$ cat config.mk
export PLATFORM = ihp-sg13g2
export DESIGN_NAME = sd_tag_word_counter
export DESIGN_NICKNAME = d
export VERILOG_FILES = /design/src/rtl/sd_scan_pkg.sv /design/src/rtl/sd_tag_word_counter_tag_matcher.sv /design/src/rtl/sd_tag_word_counter.sv
export SDC_FILE = /design/constraint.sdc
export NUM_CORES = 1
export LEC_CHECK = 0
export BUFFER_PORTS_ARGS = -buffer_cell sg13g2_buf_2
export CAP_MARGIN = 25
export CORE_MARGIN = 24
export CORE_UTILIZATION = 58
export DETAILED_ROUTE_END_ITERATION = 8
export PLACE_DENSITY = 0.82
export SKIP_LAST_GASP = 1
export SLEW_MARGIN = 10
export SYNTH_ARGS = -nofsm -noshare
export SYNTH_HDL_FRONTEND = slang
export SYNTH_SLANG_ARGS = --single-unit
$ cat constraint.sdc
create_clock -name clk -period 1.5 [get_ports clk]
set_input_delay 0.075 -clock clk [delete_from_list [all_inputs] [get_ports clk]]
set_output_delay 0.075 -clock clk [all_outputs]
set_load 0.005 [all_outputs]
$ cat src/rtl/sd_scan_pkg.sv
// Shared types and helpers for the SD-card tag scanner: FSM states,
// sector size and ASCII letter classification.
package sd_scan_pkg;

  typedef enum logic [2:0] {
    IDLE = 3'd0,
    REQ  = 3'd1,
    READ = 3'd2,
    NEXT = 3'd3,
    DONE = 3'd4
  } scan_state_e;

  localparam int SECTOR_BYTES = 512;

  localparam logic [7:0] ASCII_UC_A = 8'h41;
  localparam logic [7:0] ASCII_UC_Z = 8'h5A;
  localparam logic [7:0] ASCII_LC_A = 8'h61;
  localparam logic [7:0] ASCII_LC_Z = 8'h7A;

  function automatic logic is_letter(input logic [7:0] b);
    return ((b >= ASCII_UC_A) && (b <= ASCII_UC_Z)) ||
           ((b >= ASCII_LC_A) && (b <= ASCII_LC_Z));
  endfunction

endpackage

$ cat src/rtl/sd_tag_word_counter_tag_matcher.sv
// Byte-serial tag detector: shifts in every enabled byte and flags, one cycle
// later, that the last TAG_LEN bytes spelled TAG.
module tag_matcher
  import sd_scan_pkg::*;
#(
  parameter int                   TAG_LEN = 8,
  parameter logic [8*TAG_LEN-1:0] TAG     = "DLAB_TAG"
) (
  input  logic       clk,
  input  logic       reset_n,
  input  logic       clr,
  input  logic       en,
  input  logic [7:0] din,
  output logic       hit
);

  localparam int W = 8 * TAG_LEN;

  logic [W-1:0] r_shift;
  logic         r_hit;
  logic [W-1:0] w_shift_next;

  assign w_shift_next = {r_shift[W-9:0], din};

  // Shift register and registered compare; hit only pulses on the cycle after a new byte.
  always_ff @(posedge clk or negedge reset_n) begin
    if (!reset_n) begin
      r_shift <= '0;
      r_hit   <= 1'b0;
    end else if (clr) begin
      r_shift <= '0;
      r_hit   <= 1'b0;
    end else if (en) begin
      r_shift <= w_shift_next;
      r_hit   <= (w_shift_next == TAG);
    end else begin
      r_hit   <= 1'b0;
    end
  end

  assign hit = r_hit;

endmodule

$ cat src/rtl/sd_tag_word_counter.sv
// Streams sequential SD blocks, finds START_TAG..END_TAG and counts the words in
// between (all words, and those whose length equals word_len).
module sd_tag_word_counter
  import sd_scan_pkg::*;
#(
  parameter int                   TAG_LEN   = 8,
  parameter logic [8*TAG_LEN-1:0] START_TAG = "DLAB_TAG",
  parameter logic [8*TAG_LEN-1:0] END_TAG   = "DLAB_END",
  parameter int                   CNT_W     = 16,
  parameter int                   LEN_W     = 4
) (
  input  logic             clk,
  input  logic             reset_n,
  input  logic             start,
  input  logic [31:0]      start_blk,
  input  logic [15:0]      max_blks,
  input  logic [LEN_W-1:0] word_len,
  input  logic             init_finished,
  output logic             rd_req,
  output logic [31:0]      rd_addr,
  input  logic [7:0]       sd_dout,
  input  logic             sd_valid,
  output logic             busy,
  output logic             done,
  output logic             err,
  output logic [CNT_W-1:0] match_cnt,
  output logic [CNT_W-1:0] total_cnt
);

  localparam logic [9:0]       SECTOR_CNT = 10'(SECTOR_BYTES);
  localparam logic [CNT_W-1:0] CNT_ONE    = {{(CNT_W-1){1'b0}}, 1'b1};
  localparam logic [LEN_W:0]   RUN_ONE    = {{LEN_W{1'b0}}, 1'b1};

  scan_state_e r_state;
  scan_state_e w_next;

  logic [31:0]      r_blk;
  logic [15:0]      r_left;
  logic [LEN_W-1:0] r_wlen;
  logic [9:0]       r_bcnt;
  logic             r_err;
  logic             r_busy;
  logic             r_done;
  logic             r_rd_req;

  logic             r_inside;
  logic             r_started;
  logic             r_end_seen;

  logic [TAG_LEN-1:0][7:0] r_dl_data;
  logic [TAG_LEN-1:0]      r_dl_vld;
  logic [TAG_LEN-1:0]      w_dl_vld_next;

  logic [LEN_W:0]   r_run;
  logic [CNT_W-1:0] r_match;
  logic [CNT_W-1:0] r_total;

  logic       w_launch;
  logic       w_accept;
  logic       w_start_raw;
  logic       w_end_raw;
  logic       w_start_hit;
  logic       w_end_hit;
  logic       w_in_vld;
  logic [7:0] w_out_byte;
  logic       w_out_vld;
  logic       w_term;
  logic       w_grow;

  assign w_launch    = (r_state == IDLE) && start && init_finished;
  assign w_accept    = (r_state == READ) && sd_valid && (r_bcnt != SECTOR_CNT);
  assign w_start_hit = w_start_raw && !r_started;
  assign w_end_hit   = w_end_raw && r_inside;

  // Only bytes that arrive after the start tag (and before the end tag) are marked countable.
  assign w_in_vld   = w_start_hit || (r_inside && !w_end_hit);
  assign w_out_byte = r_dl_data[TAG_LEN-1];
  assign w_out_vld  = w_accept && r_dl_vld[TAG_LEN-1] && !w_start_hit && !w_end_hit;
  assign w_term     = w_end_hit || (w_out_vld && !is_letter(w_out_byte));
  assign w_grow     = w_out_vld && is_letter(w_out_byte);

  tag_matcher #(.TAG_LEN(TAG_LEN), .TAG(START_TAG)) u_start_match (
    .clk     (clk),
    .reset_n (reset_n),
    .clr     (w_launch),
    .en      (w_accept),
    .din     (sd_dout),
    .hit     (w_start_raw)
  );

  tag_matcher #(.TAG_LEN(TAG_LEN), .TAG(END_TAG)) u_end_match (
    .clk     (clk),
    .reset_n (reset_n),
    .clr     (w_launch),
    .en      (w_accept),
    .din     (sd_dout),
    .hit     (w_end_raw)
  );

  // Block-read sequencing.
  always_comb begin
    w_next = r_state;
    case (r_state)
      IDLE: begin
        if (w_launch) w_next = REQ;
        else          w_next = IDLE;
      end
      REQ:  w_next = READ;
      READ: begin
        if (r_bcnt == SECTOR_CNT) begin
          if (r_end_seen || w_end_hit) w_next = DONE;
          else                         w_next = NEXT;
        end else begin
          w_next = READ;
        end
      end
      NEXT: begin
        if (r_left == 16'd1) w_next = DONE;
        else                 w_next = REQ;
      end
      DONE:    w_next = IDLE;
      default: w_next = IDLE;
    endcase
  end

  // State register and registered handshake outputs.
  always_ff @(posedge clk or negedge reset_n) begin
    if (!reset_n) begin
      r_state  <= IDLE;
      r_busy   <= 1'b0;
      r_done   <= 1'b0;
      r_rd_req <= 1'b0;
    end else begin
      r_state  <= w_next;
      r_busy   <= (w_next != IDLE);
      r_done   <= (w_next == DONE);
      r_rd_req <= (w_next == REQ);
    end
  end

  // Block address, remaining-block budget, sector byte count and error flag.
  always_ff @(posedge clk or negedge reset_n) begin
    if (!reset_n) begin
      r_blk  <= 32'd0;
      r_left <= 16'd0;
      r_wlen <= '0;
      r_bcnt <= 10'd0;
      r_err  <= 1'b0;
    end else begin
      case (r_state)
        IDLE: begin
          if (w_launch) begin
            r_blk  <= start_blk;
            r_left <= (max_blks == 16'd0) ? 16'd1 : max_blks;
            r_wlen <= word_len;
            r_err  <= 1'b0;
          end
        end
        REQ:  r_bcnt <= 10'd0;
        READ: begin
          if (w_accept) r_bcnt <= r_bcnt + 10'd1;
        end
        NEXT: begin
          r_blk  <= r_blk + 32'd1;
          r_left <= r_left - 16'd1;
          if (r_left == 16'd1) r_err <= 1'b1;
        end
        DONE: r_bcnt <= 10'd0;
        default: r_bcnt <= 10'd0;
      endcase
    end
  end

  // Tag region tracking: start is a one-shot per scan, end closes the region.
  always_ff @(posedge clk or negedge reset_n) begin
    if (!reset_n) begin
      r_inside   <= 1'b0;
      r_started  <= 1'b0;
      r_end_seen <= 1'b0;
    end else if (w_launch) begin
      r_inside   <= 1'b0;
      r_started  <= 1'b0;
      r_end_seen <= 1'b0;
    end else begin
      if (w_start_hit) begin
        r_inside  <= 1'b1;
        r_started <= 1'b1;
      end
      if (w_end_hit) begin
        r_inside   <= 1'b0;
        r_end_seen <= 1'b1;
      end
    end
  end

  // A tag hit wipes every held byte, so tag characters never reach the word counter.
  always_comb begin
    w_dl_vld_next = r_dl_vld;
    if (w_launch) begin
      w_dl_vld_next = '0;
    end else if (w_accept) begin
      if (w_start_hit || w_end_hit) w_dl_vld_next = {{(TAG_LEN-1){1'b0}}, w_in_vld};
      else                          w_dl_vld_next = {r_dl_vld[TAG_LEN-2:0], w_in_vld};
    end else if (w_start_hit || w_end_hit) begin
      w_dl_vld_next = '0;
    end else begin
      w_dl_vld_next = r_dl_vld;
    end
  end

  // Delay-line storage.
  always_ff @(posedge clk or negedge reset_n) begin
    if (!reset_n) begin
      r_dl_data <= '0;
      r_dl_vld  <= '0;
    end else begin
      r_dl_vld <= w_dl_vld_next;
      if (w_accept) r_dl_data <= {r_dl_data[TAG_LEN-2:0], sd_dout};
    end
  end

  // Run-length tracking and saturating word counters.
  always_ff @(posedge clk or negedge reset_n) begin
    if (!reset_n) begin
      r_run   <= '0;
      r_match <= '0;
      r_total <= '0;
    end else if (w_launch) begin
      r_run   <= '0;
      r_match <= '0;
      r_total <= '0;
    end else if (w_term) begin
      if (r_run != '0) begin
        if (r_total != '1) r_total <= r_total + CNT_ONE;
        if ((r_run == {1'b0, r_wlen}) && (r_match != '1)) r_match <= r_match + CNT_ONE;
      end
      r_run <= '0;
    end else if (w_grow) begin
      if (r_run != '1) r_run <= r_run + RUN_ONE;
    end
  end

  assign rd_req    = r_rd_req;
  assign rd_addr   = r_blk;
  assign busy      = r_busy;
  assign done      = r_done;
  assign err       = r_err;
  assign match_cnt = r_match;
  assign total_cnt = r_total;

endmodule

# Yosys cells after proc, flatten, opt, wreduce, memory -nomap -nowiden
# Cells that the tools add are included.
# word_totals
reg_bits	295
out_inout_bits	68
elab_cells	149
input_bits	65
# classes
n_addsub	6
eq_ne	17
reduce_logical	48
mux	45
order_cmp	4
n_bitwise	1
# ops
operator	n
56-bit 2-to-1 mux	4
16-bit 2-to-1 mux	10
64-bit by 63-bit equality test with 1-bit output (second input constant)	2
32-bit one-hot mux with 2 select lines	1
16-bit by 1-bit adder with 16-bit output (second input constant)	2
32-bit by 1-bit adder with 32-bit output (second input constant)	1
32-bit 2-to-1 mux	1
8-bit 2-to-1 mux	4
16-bit != test (second input constant)	2
16-bit one-hot mux with 2 select lines	1
5-bit 2-to-1 mux	4
10-bit one-hot mux with 2 select lines	1
16-bit by 1-bit equality test with 1-bit output (second input constant)	1
8-bit by 7-bit greater-or-equal comparator with 1-bit output (second input constant)	2
8-bit by 7-bit <= comparator with 1-bit output (second input constant)	2
16-bit zero test	1
2-bit nonzero test	8
16-bit by 1-bit subtractor with 16-bit output (second input constant)	1
1-bit logical AND	15
3-bit nonzero test	5
1-bit 2-to-1 mux	13
3-bit one-hot mux with 4 select lines	1
10-bit by 1-bit adder with 10-bit output (second input constant)	1
10-bit equality test (second input constant)	1
20 further kinds	37

# Logic depth before layout (Yosys ltp)
# depth
depth_word	10
mapped_depth	11
mapped_depth_nobuf	6

# Cells and area by module
# A second synthesis with hierarchy kept.
# hier_totals
hier_cells	1478
hier_area_um2	25237.8
# modules_own_cells
mod	cells_each	area_each_um2	seq_area_each_um2	n_inst
sd_tag_word_counter	910	15888.2	8426.1	1
tag_matcher (u_end_match)	284	4677.5	2792.4	1
tag_matcher (u_start_match)	284	4672.1	2792.4	1

# Worst setup path after synthesis
# No wires, ideal clock.
# synth_timing
path_kind	reg-to-reg
from	register r_state[1]
to	register r_total[5] (netlist: total_cnt[5])
path_buffers	2
required_time_ns	1.383
path_stages_with_launch	9
synth_period_minus_slack_ns	1.412
setup_ns	0.117
slack_ns	0.088
arrival_ns	1.295
path_cell_list	dfrbpq_1 > nor2b_2 > nand3_1 > or4_1 > a221oi_1 > buf_4 > and2_2 > buf_8 > a21o_1
# synth_between
elab_chain_cells	10
word_cells_on_any_way	16
cone_classes	eq/ne: 1; mux: 1; reduce/logical: 14
# synth_lines
element	line_no	text
start: declaration	sd_tag_word_counter.sv:34	scan_state_e r_state;
start signal: assignment	sd_tag_word_counter.sv:134	r_state <= w_next;
3-bit by 2-bit equality test with 1-bit output	sd_tag_word_counter.sv:71	assign w_accept = (r_state == READ) && sd_valid && (r_bcnt != SECTOR_CNT);
1-bit logical AND (2 in series)	sd_tag_word_counter.sv:71	
1-bit logical AND (3 in series)	sd_tag_word_counter.sv:78	assign w_out_vld = w_accept && r_dl_vld[TAG_LEN-1] && !w_start_hit && !w_end_hit;
1-bit logical AND	sd_tag_word_counter.sv:79	assign w_term = w_end_hit || (w_out_vld && !is_letter(w_out_byte));
1-bit logical OR	sd_tag_word_counter.sv:79	
2-bit nonzero test (no source line)	-	
3-bit AND reduction (no source line)	-	
end signal: assignment	sd_tag_word_counter.sv:234	if (r_total != '1) r_total <= r_total + CNT_ONE;
end: declaration	sd_tag_word_counter.sv:56	logic [CNT_W-1:0] r_total;
# Several ways; a longest one is shown, not always the timed one.
# A chain may end at the register's enable or synchronous reset.

# Worst setup path after layout
# layout_timing
from	register r_blk[7] (netlist: rd_addr[7])
to	register r_blk[25] (netlist: rd_addr[25])
# layout_between
elab_chain_cells	2
# layout_lines
element	line_no	text
start: declaration	sd_tag_word_counter.sv:37	logic [31:0] r_blk;
start signal: assignment	sd_tag_word_counter.sv:153	r_blk <= start_blk;
start signal: assignment	sd_tag_word_counter.sv:164	r_blk <= r_blk + 32'd1;
32-bit by 1-bit adder with 32-bit output	sd_tag_word_counter.sv:164	
32-bit one-hot mux with 2 select lines	sd_tag_word_counter.sv:150	case (r_state)
# Every way passes these cells.

==> flow_summary.ini <==
[drt]
vias = 9940
drt_iter0_drc = 747
drt_pass1_iterations = 5
avgRoutedWirePerCell_um = 28.7
antenna_left = 0
drc = 0
drt-total-wl_mm = 43.5
vias_per_cell = 6.57

[sta]
rsz0062_at_grt = true
fin_skew_ns = 0.00922
final.period_utilization_pct = 99.9
hold_viol_final = 0
drv_fanout = 0
max_clock_freq_mhz = 667
max_slew_margin_pct = 85.9
slew_viol_final = 0
min_period_ns = 1.50
hold_ws_ns = 0.0205
worst_slack_ns = 0.00132
setup_viol = 0
tightest_slew_ns = 0.354

[die]
io_pins = 133
core_area_um2 = 33900
die_h_um = 235
rows = 48
die_x_um = 235
initial_core_util_pct = 59.8
dieArea_um2 = 55200
tap_cells = 0

[logic_synthesis]
synth.yosys.seq_area_share_pct = 55.6
yosys_register_bits = 230
synth_compound_area_share_pct = 10.5
netlist_area_um2 = 20300
synth_cell_types = 33
ys.flop_type = dfrbpq_1
synth_comb_area_leader = simple AND/OR/NAND/NOR gates
synth-xor-area-share_pct = 1.07
yosysWarnings = 1
syn_nets = 1221
synth_mux_area_share_pct = 6.71
yosys.area_share.simple_pct = 20.4
synthCells = 1156
synth_area_per_cell_um2 = 17.5

[clock_tree]
cts_tree = done
cts_sinks = 230
clk_path_buf_depth = 3
clock-root-buffer = buf_8
clk_pin_slew_ns = 0.02
clk_latency_ns = 0.29
cts_buffers = 38
h-tree-depth = 3

[power]
pwr_density_cell_nw_per_um2 = 643
total_power_mw = 16.2
ir_worst_vdd_v = 0.00992
leakage_nw = 765

[worst_setup_path]
crit_path_max_fanout = 7
crit_type = reg -> reg
critPathArrivalTime_ns = 1.66
end_kind = register
cp-start-kind = register
worstPathRequired_ns = 1.67

[layout]
final_cell_mix = 219 x dfrbpq_1, 168 x buf_2, 149 x buf_1
nets = 1575
antenna_cells = 0
drive_gt1_share_pct = 17.4
final.fill_count = 1285
mostFrequentLayoutCell = dfrbpq_1
synthToLayoutAreaGrowth_pct = 24.6

[global_route]
grt-ovfl-total = 0
grt_pass1_vias = 9760
track_usage_pct = 10.1
antenna_found_initial = 0
grt_pass1_wl_mm = 67.1
grt_max_degree = 9

[placed_design]
dpl.hpwl_mm = 30.9
dp_slack_ns = -0.0411
gp_congestion = 0.570
portBuffers = 132

[job]
maxCapViolCount = 0

[worst_hold_path]
worst_hold_path_type = in -> reg

[run_status]
status = complete, no violations
-- per-layer routing --
layer   track usage, %  up-vias  wire length (um)
Metal1               -     4909                 -
Metal2            26.2     4605             22700
Metal3            15.1      413             18000
Metal4           0.476       13              2670
Metal5               0        -                60
-- sequential cells by signal, indices dropped and copies added, names as in the netlist, 2 cells and up --
signal	count
total_cnt	16
match_cnt	16
rd_addr	32
w_out_byte	7
u_end_match.r_shift	56
r_bcnt	10
r_dl_data	49
r_dl_vld	8
r_run	5
r_left	16
r_state	2
r_wlen	4
-- timing repair --
| item | in CTS | in global routing |
|---|---|---|
| pin swaps | 0 | 15 |
| hold endpoints to repair | 54 | 1 |
| resized for setup | 3 | 30 |
| hold buffers | 50 | 1 |
| setup endpoints to repair | 12 | 105 |
| setup buffers | 0 | 16 |
-- report_power, final --
group          switching [mW]  internal, mW  total [mW]
combinational           0.655         0.682        1.34
sequential              0.370          9.19        9.56
clock                    1.80          3.54        5.34
total                    2.83          13.4        16.2
-- path summary, 6_finish.rpt --
kind                       slack (ns)                    start                      end  cells after the start
max in group asynchronous        0.82                  reset_n              rd_addr[11]                      3
setup reg to reg                0.001               rd_addr[7]              rd_addr[25]                      8
hold / removal                   0.02               sd_dout[1]             r_dl_data[1]                      2
hold reg to reg                  0.29  u_end_match.r_shift[32]  u_end_match.r_shift[32]                      2
min in group asynchronous        0.09                  reset_n            total_cnt[13]                      1
setup / recovery                0.001               rd_addr[7]              rd_addr[25]                      8
-- logic make-up after synthesis --
group	after synthesis
AO/OA/AOI/OAI	213
XOR/XNOR	15
buffers and inverters	162
flip-flops	230
multiplexers	75
AND/OR/NAND/NOR	461
-- final cells by class --
class                           count  area [um2]  area share, %
Clock buffer                       41        1660           6.59
Clock inverter                      1        7.26         0.0287
Inverter                           82         448           1.77
Multi-Input combinational cell    764        7890           31.2
Sequential cell                   230       11300           44.7
Timing Repair Buffer              394        3970           15.7
-- cells in the mapped netlist (8+ instances only) --
cell type,n,area (um2)
and3_1,12,152
nand4_1,33,359
buf_2,22,200
a221oi_1,12,174
inv_1,82,446
a21oi_1,79,717
mux2_1,75,1360
nand2_1,121,878
and4_1,16,232
or2_1,8,72.6
nand3_1,85,771
nor2_1,71,515
nand2b_1,15,136
buf_1,48,348
a21o_1,22,279
nor3_1,23,209
o21ai_1,79,717
a22oi_1,20,217
nor4_1,24,261
xor2_1,10,145
and2_1,33,299
dfrbpq_1,230,11300
-- worst max-delay path, stage by stage, from the launching register on --
cell      delay [ns]
dfrbpq_1        0.21
and3_1          0.17
nand4_1         0.23
nor4_2          0.21
buf_2           0.17
buf_1           0.10
nand3_1         0.10
o21ai_1         0.10
nand2b_1        0.09
-- stage by stage --
step / TNS, ns / util, % / instance area [um2] / cells
final: 0 / 74.6 / 25300 / 1512
after global routing: -0.486 / 74.6 / 25300 / 1512
after CTS: 0 / 73.9 / 25000 / 1495
after detailed placement: -0.154 / 66.5 / 22500 / 1403
after global placement: 0 / 66.5 / 22500 / 1401
after floorplan: 0 / - / 20300 / 1156
Power figures use the tool's default switching activity.
